### src/rtl/piso_pkg.sv
// Shared types and line-level constants for the PISO transmit sequencer.
package piso_pkg;

  typedef enum logic [1:0] {
    IDLE  = 2'd0,
    START = 2'd1,
    DATA  = 2'd2,
    STOP  = 2'd3
  } tx_state_t;

  localparam logic START_BIT  = 1'b0;
  localparam logic STOP_BIT   = 1'b1;
  localparam logic IDLE_LEVEL = 1'b1;

endpackage

### src/rtl/piso_shift_reg.sv
// Parallel-load, shift-right (zero fill) register; LSB is the serial output.
module piso_shift_reg #(
  parameter int N = 8
) (
  input  logic         CLK,
  input  logic         N_RESET,
  input  logic         EN,
  input  logic         SHIFT,
  input  logic [N-1:0] DATAW,
  output logic         SOUT
);

  logic [N-1:0] r_sr;

  always_ff @(posedge CLK or negedge N_RESET) begin
    if (!N_RESET) begin
      r_sr <= '0;
    end else if (EN) begin
      if (SHIFT) r_sr <= {1'b0, r_sr[N-1:1]};
      else       r_sr <= DATAW;
    end
  end

  assign SOUT = r_sr[0];

endmodule

### src/rtl/piso_tx_sequencer.sv
// Frames one word per VALID/READY handshake as start, N data bits LSB first, stop,
// each bit held CLKS_PER_BIT clocks on SOUT.
module piso_tx_sequencer
  import piso_pkg::*;
#(
  parameter int N            = 8,
  parameter int CLKS_PER_BIT = 4
) (
  input  logic         CLK,
  input  logic         N_RESET,
  input  logic [N-1:0] DATA_IN,
  input  logic         VALID,
  output logic         READY,
  output logic         SOUT,
  output logic         BUSY,
  output logic         DONE
);

  localparam int CW = (CLKS_PER_BIT > 1) ? $clog2(CLKS_PER_BIT) : 1;
  localparam int BW = $clog2(N);
  localparam logic [CW-1:0] CNT_MAX = CW'(CLKS_PER_BIT - 1);
  localparam logic [BW-1:0] BIT_MAX = BW'(N - 1);

  tx_state_t       r_state;
  tx_state_t       w_next;
  logic [CW-1:0]   r_cnt;
  logic [BW-1:0]   r_bit;
  logic            r_done;
  logic            w_wrap;
  logic            w_last;
  logic            w_accept;
  logic            w_sr_en;
  logic            w_sr_shift;
  logic            w_sr_out;

  // With CLKS_PER_BIT=1 the counter never leaves 0, so every cycle is a wrap.
  assign w_wrap   = (r_cnt == CNT_MAX);
  assign w_last   = (r_bit == BIT_MAX);
  assign w_accept = VALID && (r_state == IDLE);

  always_ff @(posedge CLK or negedge N_RESET) begin
    if (!N_RESET) r_state <= IDLE;
    else          r_state <= w_next;
  end

  always_comb begin
    w_next = r_state;
    case (r_state)
      IDLE:    if (w_accept)          w_next = START;
      START:   if (w_wrap)            w_next = DATA;
      DATA:    if (w_wrap && w_last)  w_next = STOP;
      STOP:    if (w_wrap)            w_next = IDLE;
      default:                        w_next = IDLE;
    endcase
  end

  always_comb begin
    READY      = (r_state == IDLE);
    BUSY       = (r_state != IDLE);
    DONE       = r_done;
    w_sr_en    = 1'b0;
    w_sr_shift = 1'b0;
    SOUT       = IDLE_LEVEL;
    case (r_state)
      IDLE: begin
        w_sr_en = w_accept;
        SOUT    = IDLE_LEVEL;
      end
      START: SOUT = START_BIT;
      DATA: begin
        w_sr_en    = w_wrap;
        w_sr_shift = 1'b1;
        SOUT       = w_sr_out;
      end
      STOP:    SOUT = STOP_BIT;
      default: SOUT = IDLE_LEVEL;
    endcase
  end

  always_ff @(posedge CLK or negedge N_RESET) begin
    if (!N_RESET) begin
      r_cnt  <= '0;
      r_bit  <= '0;
      r_done <= 1'b0;
    end else begin
      r_done <= (r_state == STOP) && w_wrap;
      if (r_state == IDLE || w_wrap) r_cnt <= '0;
      else                           r_cnt <= r_cnt + 1'b1;
      if (r_state == DATA && w_wrap) begin
        if (w_last) r_bit <= '0;
        else        r_bit <= r_bit + 1'b1;
      end
    end
  end

  piso_shift_reg #(.N(N)) u_sr (
    .CLK     (CLK),
    .N_RESET (N_RESET),
    .EN      (w_sr_en),
    .SHIFT   (w_sr_shift),
    .DATAW   (DATA_IN),
    .SOUT    (w_sr_out)
  );

endmodule
### config.mk
export PLATFORM = asap7
export DESIGN_NAME = piso_tx_sequencer
export DESIGN_NICKNAME = d
export VERILOG_FILES = /design/src/rtl/piso_pkg.sv /design/src/rtl/piso_shift_reg.sv /design/src/rtl/piso_tx_sequencer.sv
export SDC_FILE = /design/constraint.sdc
export NUM_CORES = 1
export LEC_CHECK = 0
export ABC_CLOCK_PERIOD_IN_PS = 210
export BUFFER_PORTS_ARGS = -buffer_cell BUFx2_ASAP7_75t_R
export CORE_UTILIZATION = 49
export CORNER = TC
export CTS_CLUSTER_DIAMETER = 25
export DETAILED_ROUTE_END_ITERATION = 12
export PLACE_DENSITY = 0.87
export SLEW_MARGIN = 0
export SYNTH_ARGS = -nofsm -noshare
export SYNTH_HDL_FRONTEND = slang
export SYNTH_SLANG_ARGS = --single-unit
### constraint.sdc
# times in ps, capacitances in fF
create_clock -name CLK -period 210 [get_ports CLK]
set_input_delay 0 -clock CLK [delete_from_list [all_inputs] [get_ports CLK]]
set_output_delay 0 -clock CLK [all_outputs]
set_load 1 [all_outputs]
==> impl_metrics.json <==
{
  "status": "complete, but fails checks",
  "failed_checks": "setup timing",
  "synthFlopType": "DFFASRHQNx1",
  "drc": 0,
  "cp-start-kind": "flop",
  "cts.clk_slew.worst_paths_ps": 27,
  "post-synth-top-area-fraction_pct": 50.73,
  "synth_sequential_area_ratio_pct": 50.73,
  "cpPeakStageDelay_ps": 82,
  "post_synth_most_frequent_cells": "16 x DFFASRHQNx1, 11 x INVx1, 9 x OR3x1",
  "setup.worst_path.class": "reg2reg",
  "initial_core_utilization_pct": 53.60,
  "synth_adder_area_share_pct": 0,
  "synthMostInstantiatedCell": "DFFASRHQNx1",
  "place_worst_setup_slack_ps": -7.279,
  "tritoncts": "built",
  "grt_first_pass_wirelength_um": 384,
  "max-slew-margin-rel_pct": 77.64,
  "setup_viol": 9,
  "drtIter0Drc": 13,
  "power.density_cell_area_nw_per_um2": 28250,
  "nFillCells": 123,
  "n_antenna_cell": 0,
  "mappedNetlistArea_um2": 11.96,
  "finalNetCount": 145,
  "clk_latency_ps": 43,
  "total_power_consumption_mw": 0.4758,
  "die_x_um": 6.939,
  "detail_route.wl_per_cell_um": 1.331,
  "first_pass_iters": 4,
  "placement_rows": 17,
  "clock-sinks": 16,
  "pin_count": 15,
  "numCtsBuffers": 3,
  "place_hpwl_um": 164.3,
  "area.growth.synth_to_final_pct": 40.85,
  "final.setup.tns_ps": -37.49,
  "cts_root_buf": "BUFx2",
  "post_synth_xor_area_fraction_pct": 6.707,
  "power.ir.vdd_worst_mv": 10.26,
  "via_per_inst": 5.446,
  "hold_violations_final": 0,
  "maxCapViolCount": 0,
  "rsz0062_at_grt": "yes",
  "timing.critical_path.to_type": "flop",
  "worstPathRequired_ps": 237,
  "clk_path_buf_depth": 2,
  "detailroute.wirelength.m3_um": 116,
  "grt_pass1_vias": 916,
  "fin_crit_sh_pct": 105.4,
  "synth.largest_area_cell": "DFFASRHQNx1",
  "post_synth_main_area_contributors": "DFFASRHQNx1 51%, AOI21x1 7.8%, OA211x2 6.8%, OR3x1 6.6%, INVx1 4.0%",
  "post-route-util_pct": 75.49,
  "grt_overflow_total": 0,
  "critical-path-slowest-cell": "DFFASRHQNx1",
  "ys.warnings.count": 1,
  "routed-wl-m4_um": 16,
  "postSynth.asyncResetShare_pct": 100.0,
  "synth_comb_area_leader": "compound AO/OA/AOI/OAI gates",
  "postSynthRegisterBits": 16,
  "synthesis.instances": 77,
  "detail_route.wirelength.m2_um": 77,
  "synth-simple-area-share_pct": 16.59,
  "place.gp.congestion": 0.5058,
  "timing.critical_path.fanout_max": 6,
  "placement.io_buffers": 14,
  "worst-endpoint-arrival_ps": 248,
  "period_minus_slack_ps": 221.4,
  "syn_avg_cell_area_um2": 0.1553,
  "grt_use_total_pct": 6.206,
  "detail_route.wirelength_um": 221,
  "largest_net_degree_at_the_start_of_global_routing": 17,
  "timing.hold.ws_ps": 3.308,
  "post_layout_nonfiller_instances": 166,
  "route.antenna.remaining_nets": 0,
  "synth_cell_types": 20,
  "cts_max_level": 1,
  "setup_slack_ps": -11.37,
  "routed-via-count": 904,
  "die-area_um2": 48.15,
  "timing_max_transition_violations_final": 0,
  "core_um2": 22.31,
  "synth_compound_area_share_pct": 18.05,
  "dpl-instance-area_um2": 15.16,
  "placed_instance_count": 146,
  "drive_gt1_share_pct": 49.24,
  "power.leakage_nw": 12.05,
  "timing_worst_slew_pin_value_ps": 71.54,
  "final_design_area_no_fill_um2": 16.84,
  "fmax_ghz": 4.517,
  "finClkSkew_ps": 3.169,
  "hp-class": "in2async",
  "die_h_um": 6.939,
  "timing.critical_path.cells": "OR3x1 -> OR4x2 -> NAND2x1 -> OA21x2"
}
logic make-up after synthesis:
family          count (synthesis)
xor+xnor                        5
simple gates                   21
flops                          16
compound gates                 19
other cells                     1
buf+inv                        15
worst max-delay path: cells and delay by family (launching register included):
family | cells | cell delay (ps)
DFF | 1 | 82
and+or+nand+nor | 3 | 102
AOI/OAI and AO/OA | 1 | 21
cell usage in the layout (no fill, tap or decap), drive strengths merged:
master	n
AND2	4
AO21	1
AO32	1
AOI21	8
BUF	43
DFFASRHQN	16
INV	12
NAND2	3
NOR2	2
OA21	2
OA211	7
OR3	9
OR4	2
OR5	1
TIEHI	16
XNOR2	2
XOR2	3
what timing repair did:
item,4_1_cts,5_1_grt
hold buffers,14,0
pin swaps,12,8
setup endpoints to repair,12,14
setup buffers,2,1
gates resized for setup,3,3
endpoints found under the hold margin,24,0
registers in the layout (all words and copies together) (netlist names):
signal	cells
DONE	1
r_state	2
r_bit	3
r_cnt	2
u_sr.r_sr	8
final timing paths:
path,cells after the start,endpoint,slack [ps],startpoint
worst max-delay path,4,r_state[0],-11,r_state[1]
worst min-delay path,4,u_sr.r_sr[0],3,N_RESET
worst max register to register,4,r_state[0],-11,r_state[1]
worst min register to register,1,u_sr.r_sr[4],57,u_sr.r_sr[4]
max in group asynchronous,4,u_sr.r_sr[6],182,N_RESET
min in group CLK,5,u_sr.r_sr[0],9,DATA_IN[0]
power by group:
group	internal (mW)	leakage [nW]	switching, mW
logic	0.144	9.00	0.102
clock network	0.0149	0.205	0.0270
registers	0.152	2.85	0.0362
total	0.310	12.1	0.166
per-layer routing:
layer	part of all wire, %	track usage [%]	up-vias
M1	-	-	353
M2	35	12.34	487
M3	52	13.11	52
M4	7.2	2.039	12
M5	4.5	2.775	0
M6	0	0	0
M7	0	0	-
layout make-up:
class                   count  area (µm²)  share of cell area (%)
tie cells                  16      0.6998                   4.156
inverters                  12      0.5686                   3.377
well taps                  34      0.9914                   5.887
clock buffers               3      0.2187                   1.299
repair buffers             40       3.295                   19.57
multi-input cells          45       5.001                   29.70
flip-flops and latches     16       6.065                   36.02
No activity file was read; power rests on OpenSTA's default activity.
